This design was run with modified .lib files in place of the original ASAP7 PDK's. Gate delays, capacitances and power were changed (see the excerpt below), so these are not the results of the original ASAP7. The PDK's .lef, .gds and wire RC files are unchanged.

==> config.mk <==
export PLATFORM = asap7
export DESIGN_NAME = vga_scan_gen
export DESIGN_NICKNAME = d
export VERILOG_FILES = /design/src/rtl/vga_pkg.sv /design/src/rtl/vga_scan_gen_pix_tick_gen.sv /design/src/rtl/vga_scan_gen.sv
export SDC_FILE = /design/constraint.sdc
export NUM_CORES = 1
export LEC_CHECK = 0
export ABC_AREA = 1
export BUFFER_PORTS_ARGS = -buffer_cell BUFx2_ASAP7_75t_R
export CORE_AREA = 1 1 9.5 9.7
export CORNER = WC
export DETAILED_ROUTE_END_ITERATION = 6
export DIE_AREA = 0 0 10.5 10.7
export SYNTH_ARGS = -nofsm -noshare
export SYNTH_HDL_FRONTEND = slang
export SYNTH_HIERARCHICAL = 1
export SYNTH_MINIMUM_KEEP_SIZE = 0
export SYNTH_SLANG_ARGS = --single-unit
export WC_NLDM_LIB_FILES = /design/modified/asap7sc7p5t_AO_RVT_SS_nldm_211120.lib /design/modified/asap7sc7p5t_INVBUF_RVT_SS_nldm_220122.lib /design/modified/asap7sc7p5t_OA_RVT_SS_nldm_211120.lib /design/modified/asap7sc7p5t_SIMPLE_RVT_SS_nldm_211120.lib /design/modified/asap7sc7p5t_SEQ_RVT_SS_nldm_220123.lib
==> constraint.sdc <==
# times in ps, capacitances in fF
create_clock -name clk -period 805 [get_ports clk]
set_input_delay 40.25 -clock clk [delete_from_list [all_inputs] [get_ports clk]]
set_output_delay 40.25 -clock clk [all_outputs]
set_load 2 [all_outputs]
==> src/rtl/vga_pkg.sv <==
// Shared timing constants and coordinate type for the VGA scan path.
// Defaults describe standard 640x480 at one pixel per CLK_DIV clocks.
package vga_pkg;

   localparam int COORD_W = 10;

   typedef logic [COORD_W-1:0] coord_t;

   localparam int DEF_CLK_DIV  = 2;
   localparam int DEF_H_ACTIVE = 640;
   localparam int DEF_H_FP     = 16;
   localparam int DEF_H_SYNC   = 96;
   localparam int DEF_H_BP     = 48;
   localparam int DEF_V_ACTIVE = 480;
   localparam int DEF_V_FP     = 10;
   localparam int DEF_V_SYNC   = 2;
   localparam int DEF_V_BP     = 33;

   localparam int DEF_H_TOTAL =
      DEF_H_ACTIVE + DEF_H_FP + DEF_H_SYNC + DEF_H_BP;
   localparam int DEF_V_TOTAL =
      DEF_V_ACTIVE + DEF_V_FP + DEF_V_SYNC + DEF_V_BP;

   function automatic coord_t wrap_inc(
      input coord_t      v,
      input int unsigned total
   );
      if (v == coord_t'(total - 1)) begin
         return '0;
      end
      return v + coord_t'(1);
   endfunction

endpackage

==> src/rtl/vga_scan_gen_pix_tick_gen.sv <==
// Pixel-rate divider: raises adv during the last system clock of each
// pixel, so the edge that ends this cycle is an advance edge.
module pix_tick_gen #(
   parameter int CLK_DIV = 2
) (
   input  logic clk,
   input  logic rst,
   output logic adv
);

   localparam int DIV_W = (CLK_DIV > 1) ? $clog2(CLK_DIV) : 1;

   logic [DIV_W-1:0] div_q;
   logic [DIV_W-1:0] div_d;

   assign adv = (div_q == DIV_W'(CLK_DIV - 1));

   always_comb begin
      div_d = div_q + DIV_W'(1);
      if (adv) begin
         div_d = '0;
      end
   end

   always_ff @(posedge clk) begin
      if (rst) begin
         div_q <= '0;
      end else begin
         div_q <= div_d;
      end
   end

endmodule

==> src/rtl/vga_scan_gen.sv <==
// Raster counters plus registered decode of video_on, syncs and markers.
// Decode uses the next-state counts so every output names the same pixel.
module vga_scan_gen
   import vga_pkg::*;
#(
   parameter int CLK_DIV  = DEF_CLK_DIV,
   parameter int H_ACTIVE = DEF_H_ACTIVE,
   parameter int H_FP     = DEF_H_FP,
   parameter int H_SYNC   = DEF_H_SYNC,
   parameter int H_BP     = DEF_H_BP,
   parameter int V_ACTIVE = DEF_V_ACTIVE,
   parameter int V_FP     = DEF_V_FP,
   parameter int V_SYNC   = DEF_V_SYNC,
   parameter int V_BP     = DEF_V_BP
) (
   input  logic               clk,
   input  logic               rst,
   output logic [COORD_W-1:0] x,
   output logic [COORD_W-1:0] y,
   output logic               video_on,
   output logic               hsync,
   output logic               vsync,
   output logic               pix_tick,
   output logic               line_start,
   output logic               frame_start
);

   localparam int H_TOTAL  = H_ACTIVE + H_FP + H_SYNC + H_BP;
   localparam int V_TOTAL  = V_ACTIVE + V_FP + V_SYNC + V_BP;
   localparam int HS_START = H_ACTIVE + H_FP;
   localparam int HS_END   = HS_START + H_SYNC;
   localparam int VS_START = V_ACTIVE + V_FP;
   localparam int VS_END   = VS_START + V_SYNC;

   logic   adv;
   coord_t x_q, x_d;
   coord_t y_q, y_d;
   logic   video_on_q, video_on_d;
   logic   hsync_q, hsync_d;
   logic   vsync_q, vsync_d;
   logic   pix_tick_q, pix_tick_d;
   logic   line_start_q, line_start_d;
   logic   frame_start_q, frame_start_d;

   pix_tick_gen #(
      .CLK_DIV (CLK_DIV)
   ) u_pix_tick_gen (
      .clk (clk),
      .rst (rst),
      .adv (adv)
   );

   always_comb begin
      x_d = x_q;
      y_d = y_q;
      if (adv) begin
         x_d = wrap_inc(x_q, H_TOTAL);
         if (x_q == coord_t'(H_TOTAL - 1)) begin
            y_d = wrap_inc(y_q, V_TOTAL);
         end
      end
      video_on_d = (int'(x_d) < H_ACTIVE) && (int'(y_d) < V_ACTIVE);
      hsync_d = !((int'(x_d) >= HS_START) && (int'(x_d) < HS_END));
      vsync_d = !((int'(y_d) >= VS_START) && (int'(y_d) < VS_END));
      pix_tick_d    = adv;
      line_start_d  = adv && (x_d == '0);
      frame_start_d = adv && (x_d == '0) && (y_d == '0);
   end

   always_ff @(posedge clk) begin
      if (rst) begin
         x_q           <= '0;
         y_q           <= '0;
         video_on_q    <= 1'b0;
         hsync_q       <= 1'b1;
         vsync_q       <= 1'b1;
         pix_tick_q    <= 1'b0;
         line_start_q  <= 1'b0;
         frame_start_q <= 1'b0;
      end else begin
         x_q           <= x_d;
         y_q           <= y_d;
         video_on_q    <= video_on_d;
         hsync_q       <= hsync_d;
         vsync_q       <= vsync_d;
         pix_tick_q    <= pix_tick_d;
         line_start_q  <= line_start_d;
         frame_start_q <= frame_start_d;
      end
   end

   assign x           = x_q;
   assign y           = y_q;
   assign video_on    = video_on_q;
   assign hsync       = hsync_q;
   assign vsync       = vsync_q;
   assign pix_tick    = pix_tick_q;
   assign line_start  = line_start_q;
   assign frame_start = frame_start_q;

endmodule

==> asap7_excerpts/config.mk <==
# Excerpt of asap7/config.mk
# A value set with ?= is a default, which the design's own settings replace.
export DONT_USE_CELLS          = *x1p*_ASAP7* *xp*_ASAP7*
export DONT_USE_CELLS          += SDF* ICG*
export IO_PLACER_H             ?= M4
export IO_PLACER_V             ?= M5
export MIN_ROUTING_LAYER       ?= M2
export MIN_CLK_ROUTING_LAYER   ?= M4
export MAX_ROUTING_LAYER       ?= M7
==> asap7_excerpts/tech.lef <==
# Excerpt of asap7/lef/asap7_tech_1x_201209.lef
LAYER M1
  TYPE ROUTING ;
  DIRECTION VERTICAL ;
  PITCH 0.036 ;
  WIDTH 0.018 ;
END M1
LAYER M2
  TYPE ROUTING ;
  DIRECTION HORIZONTAL ;
  WIDTH 0.018 ;
  PITCH 0.045 0.036 ;
END M2
LAYER M3
  TYPE ROUTING ;
  DIRECTION VERTICAL ;
  PITCH 0.036 ;
  WIDTH 0.018 ;
END M3
LAYER M4
  TYPE ROUTING ;
  DIRECTION HORIZONTAL ;
  PITCH 0.048 ;
  WIDTH 0.024 ;
END M4
LAYER M5
  TYPE ROUTING ;
  DIRECTION VERTICAL ;
  PITCH 0.048 ;
  WIDTH 0.024 ;
END M5
LAYER M6
  TYPE ROUTING ;
  DIRECTION HORIZONTAL ;
  PITCH 0.064 ;
  WIDTH 0.032 ;
END M6
LAYER M7
  TYPE ROUTING ;
  DIRECTION VERTICAL ;
  PITCH 0.064 ;
  WIDTH 0.032 ;
  TYPE ROUTING ;
  DIRECTION VERTICAL ;
END M7
# Excerpt of asap7/lef/asap7sc7p5t_28_R_1x_220121a.lef
SITE asap7sc7p5t
  CLASS CORE ;
  SIZE 0.054 BY 0.270 ;
END asap7sc7p5t
==> asap7_excerpts/setRC.tcl <==
# Excerpt of asap7/setRC.tcl
# Resistance in kohm and capacitance in fF, per um of wire. Final timing uses extracted values instead.
set_layer_rc -layer M2 -resistance 4.62311E-02 -capacitance 1.84542E-01
set_layer_rc -layer M3 -resistance 3.63251E-02 -capacitance 1.53955E-01
set_layer_rc -layer M4 -resistance 2.03083E-02 -capacitance 1.89434E-01
set_layer_rc -layer M5 -resistance 1.93005E-02 -capacitance 1.71593E-01
set_layer_rc -layer M6 -resistance 1.18619E-02 -capacitance 1.76146E-01
set_layer_rc -layer M7 -resistance 1.25311E-02 -capacitance 1.47030E-01
set_wire_rc -signal -resistance 3.23151E-02 -capacitance 1.73323E-01
set_wire_rc -clock -resistance 5.13971E-02 -capacitance 1.44549E-01
==> asap7_excerpts/modified/cells.lib <==
/* modified .lib: these are not the original PDK's values */
/* An excerpt, not the whole library; the values are the modified ones that the flow read. Cells:
   for some kinds of gate, the type with the most total area after synthesis (run 1). Some cells of
   the worst setup path after layout (run 1) are included. Some of that path's arcs have their delay
   table, with only the index points near the path's slews and loads. Of an arc's conditions, only
   those that set its delay on the path are kept. The other tables are samples, cut to their first
   index points. Units and nominal conditions, the same in each file, are given once. Everything
   else is left out. */
/* /design/modified/asap7sc7p5t_AO_RVT_SS_nldm_211120.lib (modified) */
library (asap7sc7p5t_AO_RVT_SS_nldm_211120) {
  delay_model : table_lookup;
  capacitive_load_unit (1,ff);
  leakage_power_unit : "1pW";
  time_unit : "1ps";
  voltage_unit : "1V";
  nom_voltage : 0.63;
  lu_table_template (delay_template_7x7_x1) {
    variable_1 : input_net_transition;
    variable_2 : total_output_net_capacitance;
  }
  cell (AOI21x1_ASAP7_75t_R) {
    area : 0.11664;
    leakage_power () {
      value : 976.736;
    }
    pin (Y) {
      direction : output;
      function : "(!A1 * !B) + (!A2 * !B)";
      timing () {
        related_pin : "A1";
        timing_sense : negative_unate;
        timing_type : combinational;
        cell_rise (delay_template_7x7_x1) {
          index_1 ("5, 10, 20");
          index_2 ("0.36, 0.72, 1.44");
          values ( \
            "21.5597, 25.9598, 34.4321", \
            "23.6878, 28.12, 36.7149", \
            "27.7153, 32.3639, 41.0041" \
          );
        }
      }
    }
    pin (A1) {
      direction : input;
      capacitance : 0.802971;
    }
    pin (A2) {
      direction : input;
      capacitance : 0.690575;
    }
    pin (B) {
      direction : input;
      capacitance : 0.831753;
    }
  }
}
/* /design/modified/asap7sc7p5t_INVBUF_RVT_SS_nldm_220122.lib (modified) */
library (asap7sc7p5t_INVBUF_RVT_SS_nldm_211120) {
  lu_table_template (delay_template_7x7_x1) {
    variable_1 : input_net_transition;
    variable_2 : total_output_net_capacitance;
  }
  power_lut_template (power_template_7x7_x1) {
    variable_1 : input_transition_time;
    variable_2 : total_output_net_capacitance;
  }
  cell (BUFx2_ASAP7_75t_R) {
    area : 0.0729;
    leakage_power () {
      value : 886.373;
    }
    pin (Y) {
      direction : output;
      function : "A";
      timing () {
        related_pin : "A";
        timing_sense : positive_unate;
        timing_type : combinational;
        cell_rise (delay_template_7x7_x1) {
          index_1 ("5, 10");
          index_2 ("1.44, 2.88, 5.76");
          values ( \
            "41.0039, 49.9041, 66.1339", \
            "44.1911, 53.131, 69.1938" \
          );
        }
      }
    }
    pin (A) {
      direction : input;
      capacitance : 0.420395;
    }
  }
  cell (INVx1_ASAP7_75t_R) {
    area : 0.04374;
    leakage_power () {
      value : 586.941;
    }
    pin (Y) {
      direction : output;
      function : "!A";
      timing () {
        related_pin : "A";
        timing_sense : negative_unate;
        timing_type : combinational;
        cell_rise (delay_template_7x7_x1) {
          index_1 ("20, 40");
          index_2 ("0.72, 1.44, 2.88, 5.76");
          values ( \
            "23.1192, 30.4438, 44.5597, 72.5092", \
            "30.6549, 40.7758, 56.0968, 84.1271" \
          );
        }
      }
      internal_power () {
        related_pin : "A";
        rise_power (power_template_7x7_x1) {
          index_1 ("5, 10");
          index_2 ("0.72, 1.44, 2.88");
          values ( \
            "0.159158, 0.161615, 0.163362", \
            "0.154608, 0.158111, 0.160169" \
          );
        }
      }
    }
    pin (A) {
      direction : input;
      capacitance : 0.434075;
    }
  }
  cell (INVx2_ASAP7_75t_R) {
    area : 0.05832;
    pin (Y) {
      direction : output;
      function : "!A";
      timing () {
        related_pin : "A";
        timing_sense : negative_unate;
        timing_type : combinational;
        cell_rise (delay_template_7x7_x1) {
          index_1 ("20, 40");
          index_2 ("1.44, 2.88");
          values ( \
            "21.9336, 29.4708", \
            "29.0378, 39.5852" \
          );
        }
      }
    }
    pin (A) {
      direction : input;
      capacitance : 0.83202;
    }
  }
}
/* /design/modified/asap7sc7p5t_OA_RVT_SS_nldm_211120.lib (modified) */
library (asap7sc7p5t_OA_RVT_SS_nldm_211120) {
  lu_table_template (delay_template_7x7_x1) {
    variable_1 : input_net_transition;
    variable_2 : total_output_net_capacitance;
  }
  cell (OA21x2_ASAP7_75t_R) {
    area : 0.10206;
    leakage_power () {
      value : 1297.75;
    }
    pin (Y) {
      direction : output;
      function : "(A1 * B) + (A2 * B)";
      timing () {
        related_pin : "A1";
        timing_sense : positive_unate;
        timing_type : combinational;
        cell_rise (delay_template_7x7_x1) {
          index_1 ("5, 10");
          index_2 ("1.44, 2.88, 5.76");
          values ( \
            "52.8453, 62.9991, 80.7216", \
            "55.5247, 65.6926, 83.4207" \
          );
        }
      }
    }
    pin (A1) {
      direction : input;
      capacitance : 0.569436;
    }
    pin (A2) {
      direction : input;
      capacitance : 0.602646;
    }
    pin (B) {
      direction : input;
      capacitance : 0.590085;
    }
  }
}
/* /design/modified/asap7sc7p5t_SIMPLE_RVT_SS_nldm_211120.lib (modified) */
library (asap7sc7p5t_SIMPLE_RVT_SS_nldm_211120) {
  lu_table_template (delay_template_7x7_x1) {
    variable_1 : input_net_transition;
    variable_2 : total_output_net_capacitance;
  }
  power_lut_template (power_template_7x7_x1) {
    variable_1 : input_transition_time;
    variable_2 : total_output_net_capacitance;
  }
  cell (AND2x2_ASAP7_75t_R) {
    area : 0.08748;
    leakage_power () {
      value : 1603.51;
    }
    pin (Y) {
      direction : output;
      function : "(A * B)";
      timing () {
        related_pin : "A";
        timing_sense : positive_unate;
        timing_type : combinational;
        cell_rise (delay_template_7x7_x1) {
          index_1 ("5, 10, 20");
          index_2 ("1.44, 2.88");
          values ( \
            "40.5142, 48.6377", \
            "42.5558, 50.6753", \
            "46.3064, 54.4006" \
          );
        }
      }
    }
    pin (A) {
      direction : input;
      capacitance : 0.380372;
    }
    pin (B) {
      direction : input;
      capacitance : 0.41683;
    }
  }
  cell (NAND2x1_ASAP7_75t_R) {
    area : 0.08748;
    leakage_power () {
      value : 571.144;
    }
    pin (Y) {
      direction : output;
      function : "(!A) + (!B)";
    }
    pin (A) {
      direction : input;
      capacitance : 0.91565;
    }
    pin (B) {
      direction : input;
      capacitance : 0.9152;
    }
  }
  cell (NAND2x2_ASAP7_75t_R) {
    area : 0.1458;
    pin (Y) {
      direction : output;
      function : "(!A) + (!B)";
      timing () {
        related_pin : "A";
        timing_sense : negative_unate;
        timing_type : combinational;
        cell_rise (delay_template_7x7_x1) {
          index_1 ("40, 80");
          index_2 ("5.76, 11.52");
          values ( \
            "70.2006, 101.284", \
            "93.7374, 126.059" \
          );
        }
      }
    }
    pin (A) {
      direction : input;
      capacitance : 1.77331;
    }
    pin (B) {
      direction : input;
      capacitance : 1.89184;
    }
  }
  cell (NOR2x1_ASAP7_75t_R) {
    area : 0.08748;
    leakage_power () {
      value : 1054.97;
    }
    pin (Y) {
      direction : output;
      function : "(!A * !B)";
      timing () {
        related_pin : "A";
        timing_sense : negative_unate;
        timing_type : combinational;
        cell_fall (delay_template_7x7_x1) {
          index_1 ("20, 40, 80, 160, 320");
          index_2 ("0.72, 1.44");
          values ( \
            "18.102, 21.9627", \
            "24.605, 29.4787", \
            "33.8856, 40.4359", \
            "47.1311, 56.169", \
            "66.5265, 78.7489" \
          );
        }
      }
      timing () {
        related_pin : "B";
        timing_sense : negative_unate;
        timing_type : combinational;
        cell_fall (delay_template_7x7_x1) {
          index_1 ("80, 160, 320");
          index_2 ("1.44, 2.88");
          values ( \
            "36.6295, 48.2298", \
            "50.3699, 66.7168", \
            "69.9973, 92.5906" \
          );
        }
      }
      internal_power () {
        related_pin : "B";
        rise_power (power_template_7x7_x1) {
          index_1 ("5, 10");
          index_2 ("0.72, 1.44, 2.88");
          values ( \
            "0.293663, 0.297937, 0.300284", \
            "0.28579, 0.290916, 0.295205" \
          );
        }
      }
    }
    pin (A) {
      direction : input;
      capacitance : 0.705154;
    }
    pin (B) {
      direction : input;
      capacitance : 0.716741;
    }
  }
  cell (XOR2x2_ASAP7_75t_R) {
    area : 0.16038;
    leakage_power () {
      value : 2238.24;
    }
    pin (Y) {
      direction : output;
      function : "(A * !B) + (!A * B)";
      timing () {
        related_pin : "A";
        timing_sense : negative_unate;
        timing_type : combinational;
        when : "B";
        cell_rise (delay_template_7x7_x1) {
          index_1 ("20, 40, 80, 160");
          index_2 ("1.44, 2.88");
          values ( \
            "63.5398, 70.7927", \
            "70.9658, 78.2097", \
            "81.7851, 89.0237", \
            "96.8786, 104.127" \
          );
        }
      }
    }
    pin (A) {
      direction : input;
      capacitance : 0.881145;
    }
    pin (B) {
      direction : input;
      capacitance : 0.937202;
    }
  }
}
/* /design/modified/asap7sc7p5t_SEQ_RVT_SS_nldm_220123.lib (modified) */
library (asap7sc7p5t_SEQ_RVT_SS_nldm_220123) {
  lu_table_template (delay_template_7x7) {
    variable_1 : input_net_transition;
    variable_2 : total_output_net_capacitance;
  }
  power_lut_template (passive_power_template_7x1) {
    variable_1 : input_transition_time;
  }
  cell (DFFHQNx1_ASAP7_75t_R) {
    area : 0.2916;
    leakage_power () {
      value : 2014.87;
    }
    pin (QN) {
      direction : output;
      function : "IQN";
      timing () {
        related_pin : "CLK";
        timing_sense : non_unate;
        timing_type : rising_edge;
        cell_rise (delay_template_7x7) {
          index_1 ("80, 160, 320");
          index_2 ("1.44, 2.88, 5.76");
          values ( \
            "173.547, 195.451, 232.4", \
            "199.278, 221.181, 258.142", \
            "235.214, 257.152, 294.105" \
          );
        }
      }
    }
    pin (CLK) {
      direction : input;
      capacitance : 0.442172;
      internal_power () {
        when : "(!D * !QN)";
        fall_power (passive_power_template_7x1) {
          index_1 ("5, 10, 20");
          values ( \
            "0.622797, 0.619895, 0.614241" \
          );
        }
      }
    }
    pin (D) {
      direction : input;
      capacitance : 0.519479;
    }
    ff (IQN,IQNN) {
      clocked_on : "CLK";
      next_state : "!D";
    }
  }
}
Results with the modified .lib:
# The excerpt's cells in the synthesized netlist (run 1)
[synth_cells_by_type] lib_cell="DFFHQNx1" count=27 total_area_um2=7.873
[synth_cells_by_type] lib_cell="NOR2x1" count=51 total_area_um2=4.461
[synth_cells_by_type] lib_cell="INVx1" count=43 total_area_um2=1.881
[synth_cells_by_type] lib_cell="AND2x2" count=18 total_area_um2=1.575
[synth_cells_by_type] lib_cell="NAND2x1" count=12 total_area_um2=1.050
[synth_cells_by_type] lib_cell="INVx2" count=14 total_area_um2=0.816
[synth_cells_by_type] lib_cell="XOR2x2" count=5 total_area_um2=0.802
[synth_cells_by_type] lib_cell="OA21x2" count=5 total_area_um2=0.510
[synth_cells_by_type] lib_cell="NAND2x2" count=2 total_area_um2=0.292
[synth_cells_by_type] lib_cell="BUFx2" count=2 total_area_um2=0.146
[synth_cells_by_type] lib_cell="AOI21x1" count=1 total_area_um2=0.117
[synth_cells_by_type] lib_cell="other types (6)" count=39 total_area_um2=6.211
[synth_cells_by_type] lib_cell="total" count=219 total_area_um2=25.734

# Worst setup path after layout (run 1), arc by arc
# Extracted parasitics: loads include the wires, and delays are computed at the effective capacitance, not at the whole load.
[layout_path_start] kind="reg2reg" launch_clock_arrival_ps=130.4
[layout_path_arcs] lib_cell="DFFHQNx1" arc="CLK -> QN" edge_in_out="rise -> rise" wire_delay_in_ps=0.0 input_slew_ps=118.4 load_cap_fF=3.15 cell_delay_ps=211.2 t_out_ps=341.6
[layout_path_arcs] lib_cell="NOR2x1" arc="A -> Y" edge_in_out="rise -> fall" wire_delay_in_ps=0.4 input_slew_ps=110.7 load_cap_fF=0.48 cell_delay_ps=36.4 t_out_ps=378.5
[layout_path_arcs] lib_cell="INVx1" arc="A -> Y" edge_in_out="fall -> rise" wire_delay_in_ps=0.0 input_slew_ps=34.4 load_cap_fF=1.85 cell_delay_ps=42.1 t_out_ps=420.6
[layout_path_arcs] lib_cell="NOR3x2" arc="B -> Y" edge_in_out="rise -> fall" wire_delay_in_ps=0.1 input_slew_ps=53.7 load_cap_fF=6.34 cell_delay_ps=46.2 t_out_ps=466.9
[layout_path_arcs] lib_cell="NAND2x2" arc="A -> Y" edge_in_out="fall -> rise" wire_delay_in_ps=0.9 input_slew_ps=56.3 load_cap_fF=8.73 cell_delay_ps=95.3 t_out_ps=563.1
[layout_path_arcs] lib_cell="NOR2x1" arc="B -> Y" edge_in_out="rise -> fall" wire_delay_in_ps=2.2 input_slew_ps=133.6 load_cap_fF=1.93 cell_delay_ps=50.8 t_out_ps=616.1
[layout_path_arcs] lib_cell="XOR2x2" arc="A -> Y" edge_in_out="fall -> rise" wire_delay_in_ps=0.1 input_slew_ps=53.1 load_cap_fF=1.22 cell_delay_ps=73.4 t_out_ps=689.6
[layout_path_arcs] lib_cell="NOR2x1" arc="A -> Y" edge_in_out="rise -> fall" wire_delay_in_ps=0.1 input_slew_ps=23.0 load_cap_fF=1.04 cell_delay_ps=20.9 t_out_ps=710.5
[layout_path_arcs] lib_cell="INVx2" arc="A -> Y" edge_in_out="fall -> rise" wire_delay_in_ps=0.1 input_slew_ps=25.4 load_cap_fF=1.94 cell_delay_ps=26.7 t_out_ps=737.3
[layout_path_arcs] lib_cell="NOR3x1" arc="A -> Y" edge_in_out="rise -> fall" wire_delay_in_ps=0.1 input_slew_ps=31.6 load_cap_fF=1.93 cell_delay_ps=28.6 t_out_ps=766.0
[layout_path_arcs] lib_cell="NAND2x2" arc="B -> Y" edge_in_out="fall -> rise" wire_delay_in_ps=0.1 input_slew_ps=38.8 load_cap_fF=0.58 cell_delay_ps=32.1 t_out_ps=798.2
[layout_capture] t_arrival_ps=798.3 required_time_ps=906.1 slack_ps=107.8

Results with the modified .lib:
==> tab_implementation.tex, run 1 <==
\begin{tabular}{lr}
\hline
Metric & Value \\
\hline
\multicolumn{2}{l}{\textbf{Status}} \\
\quad Status & completed \\
\multicolumn{2}{l}{\textbf{STA}} \\
\quad RSZ-0062 raised after global routing & no \\
\quad Final worst clock skew & 13.2 ps \\
\quad Number of pins exceeding their max-slew limit in the final report & 0 \\
\quad Relative slew slack & 33.9\% \\
\quad Transition time of the tightest slew-check pin & 211 ps \\
\quad Endpoints failing hold & 0 \\
\quad Portion of the clock cycle consumed by the worst path in the final layout & 86.6\% \\
\quad Setup TNS & 0 ps \\
\quad Final count of negative-setup-slack endpoints & 0 \\
\quad Maximum operating frequency & 1430 MHz \\
\quad Clock period minus worst slack & 697 ps \\
\multicolumn{2}{l}{\textbf{Pwr}} \\
\quad IR Drop Worst-Case VDD & 736 uV \\
\quad Power Dens Cells & 2060 nW/um2 \\
\quad Leakage power total & 262 nW \\
\multicolumn{2}{l}{\textbf{Clock network}} \\
\quad Cell chosen for the clock root & BUFx2\_ASAP7\_75t\_R \\
\quad Clock transition at path regs & 118 ps \\
\quad Clock sinks & 27 \\
\quad H-tree depth & 1 \\
\quad Maximum buffer depth of the clock tree & 2 \\
\quad Clock tree from TritonCTS & built \\
\quad Number of instances resized during post-cts repair & 0 \\
\quad Num CTS Buffers & 3 \\
\quad Later-pin clock latency in the skew report & 131 ps \\
\multicolumn{2}{l}{\textbf{Critical path}} \\
\quad Largest fanout of any net on the critical path & 9 \\
\quad Buffer and inverter count on the worst path & 2 \\
\quad Startpoint type of the worst setup path & flip-flop \\
\quad Sort of element at the end of the critical path & flip-flop \\
\quad Register-to-Register Setup Slack & 108 ps \\
\quad Arrival time at the worst endpoint & 798 ps \\
\quad Crit Path Class & reg -> reg \\
\quad Family with the most delay on the worst path & simple AND/OR/NAND/NOR gates \\
\quad Critical path required time & 906 ps \\
\quad Crit-path slowest cell & DFFHQNx1\_ASAP7\_75t\_R \\
\quad Cell repeated most along the worst path & NOR2x1\_ASAP7\_75t\_R \\
\quad Delay of the slowest critical-path stage & 211 ps \\
\quad Crit-path cells & NOR2x1 > INVx1 > NOR3x2 > NAND2x2 > NOR2x1 > XOR2x2 > NOR2x1 > INVx2 > NOR3x1 > NAND2x2 \\
\multicolumn{2}{l}{\textbf{Cells and area}} \\
\quad Count of nets after finishing & 254 \\
\quad Layout Area Growth over Synthesis & 16.0\% \\
\quad Antenna cells & 0 \\
\quad Share of layout cells above drive strength 1 & 34.7\% \\
\quad Number of filler instances in the final layout & 404 \\
\quad Share of the core filled with cells in the final layout & 42.3\% \\
\multicolumn{2}{l}{\textbf{Place}} \\
\quad Final estimated routing congestion in global placement & 0.539 \\
\quad Number of buffer cells added on primary ports & 27 \\
\quad Half-perimeter wire length of the detailed placement result & 339 um \\
\multicolumn{2}{l}{\textbf{Floorplanning}} \\
\quad Initial core utilization & 36.5\% \\
\quad Total I/O pin count & 28 \\
\quad Die X & 10.5 um \\
\quad \# rows & 31 \\
\quad Total die area & 112 um2 \\
\quad Area of the core region & 70.5 um2 \\
\quad Height of the chip & 10.7 um \\
\multicolumn{2}{l}{\textbf{Detailed routing}} \\
\quad Iter 0 DRT Violations & 26 \\
\quad DRT antenna net count & 0 \\
\quad Ratio of routed vias to standard cells & 5.01 \\
\quad Total Wirelength & 405 um \\
\quad Via Count & 1,569 \\
\quad Routed wirelength normalized by instance count & 1.29 um \\
\quad DRC errors left & 0 \\
\quad Pre-Repair DR Iteration Count & 3 \\
\multicolumn{2}{l}{\textbf{Min path}} \\
\quad Tightest Hold Check Type & in -> reg \\
\multicolumn{2}{l}{\textbf{Global route}} \\
\quad First-pass GRT wire length & 690 um \\
\quad Via count of the first global-routing pass & 1,526 \\
\quad Final global-route overflow total & 0 \\
\quad Maximum number of pins on one net before global-route repair & 15 \\
\quad Total routing usage reported by global routing & 4.79\% \\
\multicolumn{2}{l}{\textbf{Synthesis}} \\
\quad Average cell area after synthesis & 0.118 um2 \\
\quad Most instantiated cells after synthesis & NOR2x1\_ASAP7\_75t\_R, INVx1\_ASAP7\_75t\_R, DFFHQNx1\_ASAP7\_75t\_R, NOR3x1\_ASAP7\_75t\_R, AND2x2\_ASAP7\_75t\_R \\
\quad Post-synthesis net count & 221 \\
\quad Register bit total from synthesis & 27 \\
\quad Seq/Total Area, Yosys & 30.6\% \\
\quad Leading post-synthesis cells by cell area & DFFHQNx1\_ASAP7\_75t\_R, NOR2x1\_ASAP7\_75t\_R, NOR3x1\_ASAP7\_75t\_R \\
\quad Dominant synthesized flop cell & DFFHQNx1\_ASAP7\_75t\_R \\
\quad Most area-hungry cell type in the Yosys netlist & DFFHQNx1\_ASAP7\_75t\_R \\
\quad Cell area after synthesis & 25.7 um2 \\
\quad Number of distinct standard cells referenced by the synthesized netlist & 17 \\
\quad Top-count cell post-synth & NOR2x1\_ASAP7\_75t\_R \\
\quad Fraction of registers with async set/reset & 0\% \\
\quad Number of cells produced by synthesis & 219 \\
\quad Area share of the largest cell type after synthesis & 30.6\% \\
\quad Total number of yosys warnings & 33 \\
\multicolumn{2}{l}{\textbf{Flow run}} \\
\quad MaxCap Viol Count & 0 \\
\hline
\end{tabular}
## what timing repair did
item | in CTS | in global routing
hold buffers | 3 | 0
setup buffers | 0 | 0
hold endpoints to repair | 8 | 0
setup endpoints to repair | 0 | 0
## registers in the layout, summed over array words and instances, names as in the netlist
| signal | count |
|---|---|
| pix_tick | 1 |
| video_on | 1 |
| x | 10 |
| y | 10 |
| hsync | 1 |
| vsync | 1 |
| u_pix_tick_gen/adv | 1 |
| line_start | 1 |
| frame_start | 1 |
## final cells by class
type,instances,area [um2],area share (%)
repair buffers,30,2.19,7.33
flip-flops and latches,27,7.87,26.4
multi-input cells,130,14.8,49.5
well taps,62,1.81,6.06
inverters,60,2.95,9.87
clock buffers,3,0.219,0.733
clock inverters,1,0.0437,0.147
## per-layer routing
metal	wire, um	vias to the layer above	global-route usage [%]
M3	195	51	9.72
M1	-	693	-
M6	0	0	0
M4	22	17	1.37
M7	0	-	0
M2	177	808	11.0
M5	9	0	0.994
## where the power goes
part / leakage, nW / internal, mW / total (mW) / switching [mW]
clock network: 1.62 / 0.00510 / 0.0142 / 0.00909
registers: 45.5 / 0.0438 / 0.0441 / 0.000268
logic: 215 / 0.00150 / 0.00309 / 0.00137
## worst min-delay path, delay by kind of cell
family | cells | cell delay (ps)
simple gates | 1 | 36
buf+inv | 3 | 166
## final timing paths
check | cells after the start | end | from
max | 10 | vsync | x[0]
min | 4 | u_pix_tick_gen/adv | rst
max reg2reg | 10 | vsync | x[0]
min reg2reg | 2 | u_pix_tick_gen/adv | u_pix_tick_gen/adv
## cells by family (layout without fill, tap and decap cells)
logic type	Yosys count	in the layout	share of synthesized area, %
DFF	27	27	30.6
buffers and inverters	62	94	12.0
AOI/OAI and AO/OA	6	6	2.44
xor gates and xnor gates	5	5	3.12
and+or+nand+nor	119	119	51.8
## through the flow
step | cell area, um2 | std cells | power (mW) | hold WS [ps] | setup WS [ps]
finish | 29.8 | 313 | 0.0614 | 40.4 | 108
detailed placement | 29.4 | 306 | 0.0483 | 140 | 142
floorplan | 25.7 | 219 | 0.0476 | 23.5 | 164
global route | 29.8 | 313 | 0.0628 | 46.9 | 77.2
global placement | 29.4 | 306 | 0.0483 | 141 | 149
CTS | 29.8 | 313 | 0.0620 | 40.6 | 113
## placed cells by master, fill, tap and decap left out
cell and count:
INVx4_ASAP7_75t_R 2, NOR2x1_ASAP7_75t_R 51, AOI21x1_ASAP7_75t_R 1, NAND2x1_ASAP7_75t_R 12, INVx3_ASAP7_75t_R 1, NOR2x2_ASAP7_75t_R 4, NOR3x2_ASAP7_75t_R 3, INVx1_ASAP7_75t_R 44
XOR2x2_ASAP7_75t_R 5, BUFx2_ASAP7_75t_R 33, AND2x2_ASAP7_75t_R 18, OA21x2_ASAP7_75t_R 5, AND3x1_ASAP7_75t_R 2, INVx2_ASAP7_75t_R 14, DFFHQNx1_ASAP7_75t_R 27, NOR3x1_ASAP7_75t_R 27
NAND2x2_ASAP7_75t_R 2
Power figures use the tool's default switching activity.
==> run 2: changes to the inputs <==
- CTS_CLUSTER_SIZE: default -> 12
- GPL_TIMING_DRIVEN: default -> 0
- TNS_END_PERCENT: default -> 100
Results with the modified .lib:
==> tab_implementation.tex, run 2 (synthesis results as in run 1) <==
\begin{tabular}{lr}
\hline
Metric & Value \\
\hline
\multicolumn{2}{l}{\textbf{Pwr}} \\
\quad Logic pwr share & 5.4\% (+0.4 points) \\
\quad IR Drop Worst-Case VDD & 625 uV (-15\%) \\
\quad Clock power share & 22.8\% (-0.3 points) \\
\quad Total power draw & 61.5 uW (+0.11\%) \\
\quad Net load switching power & 10.6 uW (-1.0\%) \\
\quad Cell internal power dissipation & 50.6 uW (+0.35\%) \\
\quad Power Dens Cells & 2050 nW/um2 (-0.62\%) \\
\quad Leakage power total & 263 nW (+0.55\%) \\
\quad Sw Ratio & 17.3\% (-0.20 points) \\
\quad Part of the total power dissipated in sequential elements & 71.7\% (-0.2 points) \\
\multicolumn{2}{l}{\textbf{Detailed routing}} \\
\quad DRT antenna net count & 0 (unchanged) \\
\quad Routed wirelength normalized by instance count & 1.24 um (-3.9\%) \\
\quad WL M2 & 175 um (-1.1\%) \\
\quad M4 wire len & 24 um (+9.1\%) \\
\quad Iter 0 DRT Violations & 7 (-73\%) \\
\quad Via Count & 1,523 (-2.9\%) \\
\quad Ratio of routed vias to standard cells & 4.82 (-3.9\%) \\
\quad Highest metal layer with signal wires & M5 \\
\quad WL M3 & 181 um (-7.2\%) \\
\quad Total Wirelength & 393 um (-3.0\%) \\
\quad Pre-Repair DR Iteration Count & 3 (unchanged) \\
\quad DRC errors left & 0 (unchanged) \\
\multicolumn{2}{l}{\textbf{Clock network}} \\
\quad H-tree depth & 1 (unchanged) \\
\quad Clock sinks & 27 (unchanged) \\
\quad Clock transition at path regs & 115 ps (-3 ps) \\
\quad Num CTS Buffers & 3 (unchanged) \\
\quad Cell chosen for the clock root & BUFx2\_ASAP7\_75t\_R \\
\quad Maximum buffer depth of the clock tree & 2 (unchanged) \\
\quad Later-pin clock latency in the skew report & 131 ps (about the same) \\
\quad Clock tree from TritonCTS & built \\
\multicolumn{2}{l}{\textbf{Global route}} \\
\quad First-pass GRT wire length & 671 um (-2.8\%) \\
\quad Via count of the first global-routing pass & 1,562 (+2.4\%) \\
\quad Final global-route overflow total & 0 (unchanged) \\
\quad Total routing usage reported by global routing & 4.64\% (-0.15 points) \\
\quad Maximum number of pins on one net before global-route repair & 15 (unchanged) \\
\multicolumn{2}{l}{\textbf{Cells and area}} \\
\quad Layout Area Growth over Synthesis & 16.8\% \\
\quad Commonest cells after routing, fill and taps aside & NOR2x1\_ASAP7\_75t\_R, INVx1\_ASAP7\_75t\_R, BUFx2\_ASAP7\_75t\_R \\
\quad Area taken by flip-flops and latches & 7.87 um2 (unchanged) \\
\quad Most frequent standard cell in the layout excluding fill and tap cells & NOR2x1\_ASAP7\_75t\_R \\
\quad Share of the core filled with cells in the final layout & 42.6\% (+0.31 points) \\
\quad Footprint of the multi-input gates & 14.8 um2 (unchanged) \\
\quad Cell area after layout & 30.1 um2 (+0.73\%) \\
\quad Share of layout cells above drive strength 1 & 35.4\% (+0.77 points) \\
\quad Number of standard cells in the final layout excluding fillers & 316 (+0.96\%) \\
\quad Number of filler instances in the final layout & 402 (-0.50\%) \\
\quad Count of nets after finishing & 257 (+1.2\%) \\
\quad Antenna cells & 0 (unchanged) \\
\multicolumn{2}{l}{\textbf{Flow run}} \\
\quad MaxCap Viol Count & 0 (unchanged) \\
\multicolumn{2}{l}{\textbf{STA}} \\
\quad Endpoints failing hold & 0 (unchanged) \\
\quad Setup TNS & 0 ps (unchanged) \\
\quad Number of pins exceeding their max-slew limit in the final report & 0 (unchanged) \\
\quad RSZ-0062 raised after global routing & no \\
\quad Transition time of the tightest slew-check pin & 136 ps (-75.3 ps) \\
\quad Relative slew slack & 57.4\% (+24 points) \\
\quad Maximum operating frequency & 1420 MHz (-0.88\%) \\
\quad Portion of the clock cycle consumed by the worst path in the final layout & 87.4\% (+0.77 points) \\
\quad Final worst clock skew & 12.6 ps (-0.603 ps) \\
\quad Final count of negative-setup-slack endpoints & 0 (unchanged) \\
\quad Final worst-path setup slack & 102 ps (-6.20 ps) \\
\quad Post-route worst hold slack & 39.5 ps (-0.861 ps) \\
\quad Clock period minus worst slack & 703 ps (+6.20 ps) \\
\multicolumn{2}{l}{\textbf{Place}} \\
\quad Final estimated routing congestion in global placement & 0.522 (-3.2\%) \\
\quad Placed cells & 308 (+0.65\%) \\
\quad Half-perimeter wire length of the detailed placement result & 331 um (-2.6\%) \\
\quad Number of buffer cells added on primary ports & 27 (unchanged) \\
\quad Cell area after placement & 29.5 um2 (+0.50\%) \\
\quad Post-Place Worst Slack & 127 ps (-15.7 ps) \\
\multicolumn{2}{l}{\textbf{Critical path}} \\
\quad Sort of element at the end of the critical path & flip-flop \\
\quad Startpoint type of the worst setup path & flip-flop \\
\quad Largest fanout of any net on the critical path & 9 (unchanged) \\
\quad FF-to-FF path depth & 10 (unchanged) \\
\quad Critical path required time & 906 ps (about the same) \\
\quad Arrival time at the worst endpoint & 805 ps (+6 ps) \\
\quad Crit Path Class & reg -> reg \\
\multicolumn{2}{l}{\textbf{Floorplanning}} \\
\quad Die X & 10.5 um (unchanged) \\
\quad \# rows & 31 (unchanged) \\
\quad Total I/O pin count & 28 (unchanged) \\
\quad Total die area & 112 um2 (unchanged) \\
\quad Initial core utilization & 36.5\% (unchanged) \\
\quad Area of the core region & 70.5 um2 (unchanged) \\
\quad Height of the chip & 10.7 um (unchanged) \\
\multicolumn{2}{l}{\textbf{Min path}} \\
\quad Tightest Hold Check Type & in -> reg \\
\quad Min-Delay Path Depth & 5 (+1) \\
\multicolumn{2}{l}{\textbf{Status}} \\
\quad Status & completed \\
\hline
\end{tabular}
[run 2: routing by layer]
metal  global-route usage, %  up-vias
M2                      10.2      763
M5                      1.45        0
M7                         0        -
M6                         0        0
M3                      9.15       44
M1                         -      699
M4                      1.69       17
[run 2: layout make-up]
| type | count | share of cell area [%] |
|---|---|---|
| buffer | 2 | 0.485 |
| tap | 62 | 6.01 |
| clock inverter | 1 | 0.145 |
| sequential | 27 | 26.2 |
| multi-input combinational | 130 | 49.1 |
| inverter | 60 | 9.80 |
| timing repair buffer | 31 | 7.52 |
| clock buffer | 3 | 0.727 |
[run 2: what timing repair did]
action | in CTS | in global routing
setup buffers | 0 | 0
hold endpoints to repair | 2 | 0
endpoints found under the setup margin | 0 | 0
hold buffers | 4 | 0
gates resized for setup | 0 | 0
[run 2: worst max-delay path, cell delays in order (launching register included)]
cell                  delay [ps]
DFFHQNx1_ASAP7_75t_R         210
NOR2x1_ASAP7_75t_R            36
INVx1_ASAP7_75t_R             42
NOR3x2_ASAP7_75t_R            47
NAND2x2_ASAP7_75t_R           97
NOR2x1_ASAP7_75t_R            52
XOR2x2_ASAP7_75t_R            74
NOR2x1_ASAP7_75t_R            20
INVx2_ASAP7_75t_R             28
NOR3x1_ASAP7_75t_R            30
NAND2x2_ASAP7_75t_R           33
[run 2: power groups by stage]
stage | registers (mW) | clock network (mW) | logic, mW
floorplan | 0.0454 | 0 | 0.00217
global placement | 0.0454 | 0 | 0.00301
detailed placement | 0.0454 | 0 | 0.00301
CTS | 0.0442 | 0.0145 | 0.00339
global route | 0.0443 | 0.0154 | 0.00354
finish | 0.0441 | 0.0140 | 0.00334
[run 2: path summary, 6_finish.rpt]
kind / from / end / slack, ps
max: x[0] / vsync / 102
min: rst / y[1] / 40
min reg2reg: x[8] / line_start / 187
max reg2reg: x[0] / vsync / 102
==> run 3: changes to the inputs <==
- BUFFER_PORTS_ARGS: -buffer_cell BUFx2_ASAP7_75t_R -> -buffer_cell BUFx4_ASAP7_75t_R
Results with the modified .lib:
==> tab_implementation.tex, run 3 (synthesis results as in run 1) <==
\begin{tabular}{lr}
\hline
Metric & Value \\
\hline
\multicolumn{2}{l}{\textbf{Global route}} \\
\quad Maximum number of pins on one net before global-route repair & 16 (+1) \\
\quad Total routing usage reported by global routing & 4.64\% (about the same) \\
\quad Via count of the first global-routing pass & 1,562 (unchanged) \\
\quad Final global-route overflow total & 0 (unchanged) \\
\quad First-pass GRT wire length & 666 um (-0.75\%) \\
\multicolumn{2}{l}{\textbf{Detailed routing}} \\
\quad DRC errors left & 0 (unchanged) \\
\quad Via Count & 1,574 (+3.3\%) \\
\quad Ratio of routed vias to standard cells & 5.00 (+3.7\%) \\
\quad DRT antenna net count & 0 (unchanged) \\
\quad Pre-Repair DR Iteration Count & 2 (-1) \\
\quad Total Wirelength & 393 um (unchanged) \\
\quad Routed wirelength normalized by instance count & 1.25 um (+0.32\%) \\
\quad Iter 0 DRT Violations & 11 (+4) \\
\multicolumn{2}{l}{\textbf{Floorplanning}} \\
\quad Area of the core region & 70.5 um2 (unchanged) \\
\quad Die X & 10.5 um (unchanged) \\
\quad Total I/O pin count & 28 (unchanged) \\
\quad Initial core utilization & 36.5\% (unchanged) \\
\quad Height of the chip & 10.7 um (unchanged) \\
\quad \# rows & 31 (unchanged) \\
\quad Total die area & 112 um2 (unchanged) \\
\multicolumn{2}{l}{\textbf{Critical path}} \\
\quad Crit-path cells & NOR2x1 > INVx1 > NOR3x2 > NAND2x2 > NOR2x1 > XOR2x2 > NOR2x1 > INVx2 > NOR3x1 > NAND2x2 \\
\quad Reg-to-reg critical path startpoint & x[0] \\
\quad Buffer and inverter count on the worst path & 2 (unchanged) \\
\quad Arrival time at the worst endpoint & 809 ps (+5 ps) \\
\quad Sort of element at the end of the critical path & flip-flop \\
\quad Delay of the slowest critical-path stage & 212 ps (+2 ps) \\
\quad Register-to-Register Setup Slack & 101 ps (about the same) \\
\quad Crit-path slowest cell & DFFHQNx1\_ASAP7\_75t\_R \\
\quad Startpoint type of the worst setup path & flip-flop \\
\quad Reg2reg end & vsync \\
\quad Cell repeated most along the worst path & NOR2x1\_ASAP7\_75t\_R \\
\quad Critical path required time & 910 ps (+4 ps) \\
\quad FF-to-FF path depth & 10 (unchanged) \\
\quad Largest fanout of any net on the critical path & 9 (unchanged) \\
\quad Family with the most delay on the worst path & simple AND/OR/NAND/NOR gates \\
\quad Crit Path Class & reg -> reg \\
\multicolumn{2}{l}{\textbf{Status}} \\
\quad Status & completed \\
\multicolumn{2}{l}{\textbf{Place}} \\
\quad Half-perimeter wire length of the detailed placement result & 330 um (-0.21\%) \\
\quad Number of buffer cells added on primary ports & 27 (unchanged) \\
\quad Placed cells & 308 (unchanged) \\
\quad Final estimated routing congestion in global placement & 0.525 (+0.63\%) \\
\multicolumn{2}{l}{\textbf{Cells and area}} \\
\quad Most frequent standard cell in the layout excluding fill and tap cells & NOR2x1\_ASAP7\_75t\_R \\
\quad Count of nets after finishing & 256 (-0.39\%) \\
\quad Antenna cells & 0 (unchanged) \\
\quad Share of the core filled with cells in the final layout & 43.7\% (+1.1 points) \\
\quad Commonest cells after routing, fill and taps aside & NOR2x1\_ASAP7\_75t\_R, INVx1\_ASAP7\_75t\_R, NOR3x1\_ASAP7\_75t\_R, DFFHQNx1\_ASAP7\_75t\_R, BUFx4\_ASAP7\_75t\_R \\
\quad Layout Area Growth over Synthesis & 19.7\% \\
\quad Number of standard cells in the final layout excluding fillers & 315 (-0.32\%) \\
\quad Share of layout cells above drive strength 1 & 35.6\% (+0.14 points) \\
\multicolumn{2}{l}{\textbf{Pwr}} \\
\quad Power Dens Cells & 2040 nW/um2 (-0.12\%) \\
\quad Leakage power total & 285 nW (+8.2\%) \\
\quad IR Drop Worst-Case VDD & 818 uV (+31\%) \\
\multicolumn{2}{l}{\textbf{Clock network}} \\
\quad Clock transition at path regs & 119 ps (+3 ps) \\
\quad Clock sinks & 27 (unchanged) \\
\quad Later-pin clock latency in the skew report & 133 ps (+2 ps) \\
\quad Maximum buffer depth of the clock tree & 2 (unchanged) \\
\quad Num CTS Buffers & 3 (unchanged) \\
\quad H-tree depth & 1 (unchanged) \\
\quad Number of instances resized during post-cts repair & 0 (unchanged) \\
\quad Clock tree from TritonCTS & built \\
\quad Number of setup buffers added after CTS & 0 (unchanged) \\
\quad Cell chosen for the clock root & BUFx2\_ASAP7\_75t\_R \\
\multicolumn{2}{l}{\textbf{STA}} \\
\quad Number of pins exceeding their max-slew limit in the final report & 0 (unchanged) \\
\quad Clock period minus worst slack & 704 ps (+1.07 ps) \\
\quad Relative slew slack & 56.4\% (-1.0 points) \\
\quad Setup TNS & 0 ps (unchanged) \\
\quad RSZ-0062 raised after global routing & no \\
\quad Final worst clock skew & 13.5 ps (+0.910 ps) \\
\quad Portion of the clock cycle consumed by the worst path in the final layout & 87.5\% (+0.13 points) \\
\quad Endpoints failing hold & 0 (unchanged) \\
\quad Maximum operating frequency & 1420 MHz (-0.15\%) \\
\quad Final count of negative-setup-slack endpoints & 0 (unchanged) \\
\quad Post-route worst hold slack & 9.81 ps (-29.7 ps) \\
\quad Transition time of the tightest slew-check pin & 139 ps (+3.23 ps) \\
\multicolumn{2}{l}{\textbf{Min path}} \\
\quad Critical hold path startpoint & rst \\
\quad Min-Delay Path Depth & 4 (-1) \\
\quad WHS Endpoint & y[1] \\
\quad Tightest Hold Check Type & in -> reg \\
\multicolumn{2}{l}{\textbf{Flow run}} \\
\quad MaxCap Viol Count & 0 (unchanged) \\
\hline
\end{tabular}
[run 3: cell types whose count changed in the layout (fill, tap and decap cells not counted)]
cell,change
BUFx4_ASAP7_75t_R,+27
BUFx2_ASAP7_75t_R,-28
INVx1_ASAP7_75t_R,-1
INVx3_ASAP7_75t_R,+1
[run 3: through the flow]
| stage | setup slack [ps] | cell area, um2 | total power, mW |
|---|---|---|---|
| finish | 101 | 30.8 | 0.0629 |
| global route | 62.9 | 30.8 | 0.0648 |
| CTS | 91.6 | 30.8 | 0.0635 |
| detailed placement | 128 | 30.3 | 0.0488 |
| global placement | 125 | 30.3 | 0.0488 |
| floorplan | 164 | 25.7 | 0.0476 |
[run 3: repair_timing]
item / CTS / global route
hold endpoints to repair: 2 / 0
hold buffers: 3 / 0
setup endpoints to repair: 0 / 0
[run 3: final cells by class]
type                       count  area, um2
multi-input combinational    130       14.8
timing repair buffer          30       2.97
tap                           62       1.81
clock buffer                   3      0.219
inverter                      60       2.95
clock inverter                 1     0.0729
buffer                         2      0.146
fill                         395       39.7
sequential                    27       7.87
[run 3: worst max path at each step]
stage | startpoint | end | slack, ps | cells after the start
global placement | x[0] | vsync | 125 | 10
floorplan | x[5] | vsync | 164 | 11
detailed placement | x[0] | vsync | 128 | 10
global route | x[0] | vsync | 63 | 10
CTS | x[0] | vsync | 92 | 10
finish | x[0] | vsync | 101 | 10
[run 3: layer usage]
metal | share of wire [%] | track usage (%) | wire (um) | vias up
M6 | 0 | 0 | 0 | 0
M1 | - | - | - | 697
M7 | 0 | 0 | 0 | -
M2 | 42 | 9.91 | 166 | 815
M3 | 49 | 9.63 | 191 | 45
M4 | 6.1 | 1.59 | 24 | 17
M5 | 2.5 | 1.30 | 10 | 0
[run 3: report_power, final]
part | internal [mW] | switching, mW | leakage [nW] | total, mW
registers | 0.0439 | 0.000267 | 45.5 | 0.0442
logic | 0.00200 | 0.00138 | 237 | 0.00362
clock network | 0.00572 | 0.00941 | 2.21 | 0.0151
total | 0.0516 | 0.0111 | 285 | 0.0629
[run 3: worst reg2reg max path: cells and delay by family (launching register included)]
family	cells	stage delay [ps]
xor gates and xnor gates	1	74
and+or+nand+nor	7	320
buffers and inverters	2	70
DFF	1	212
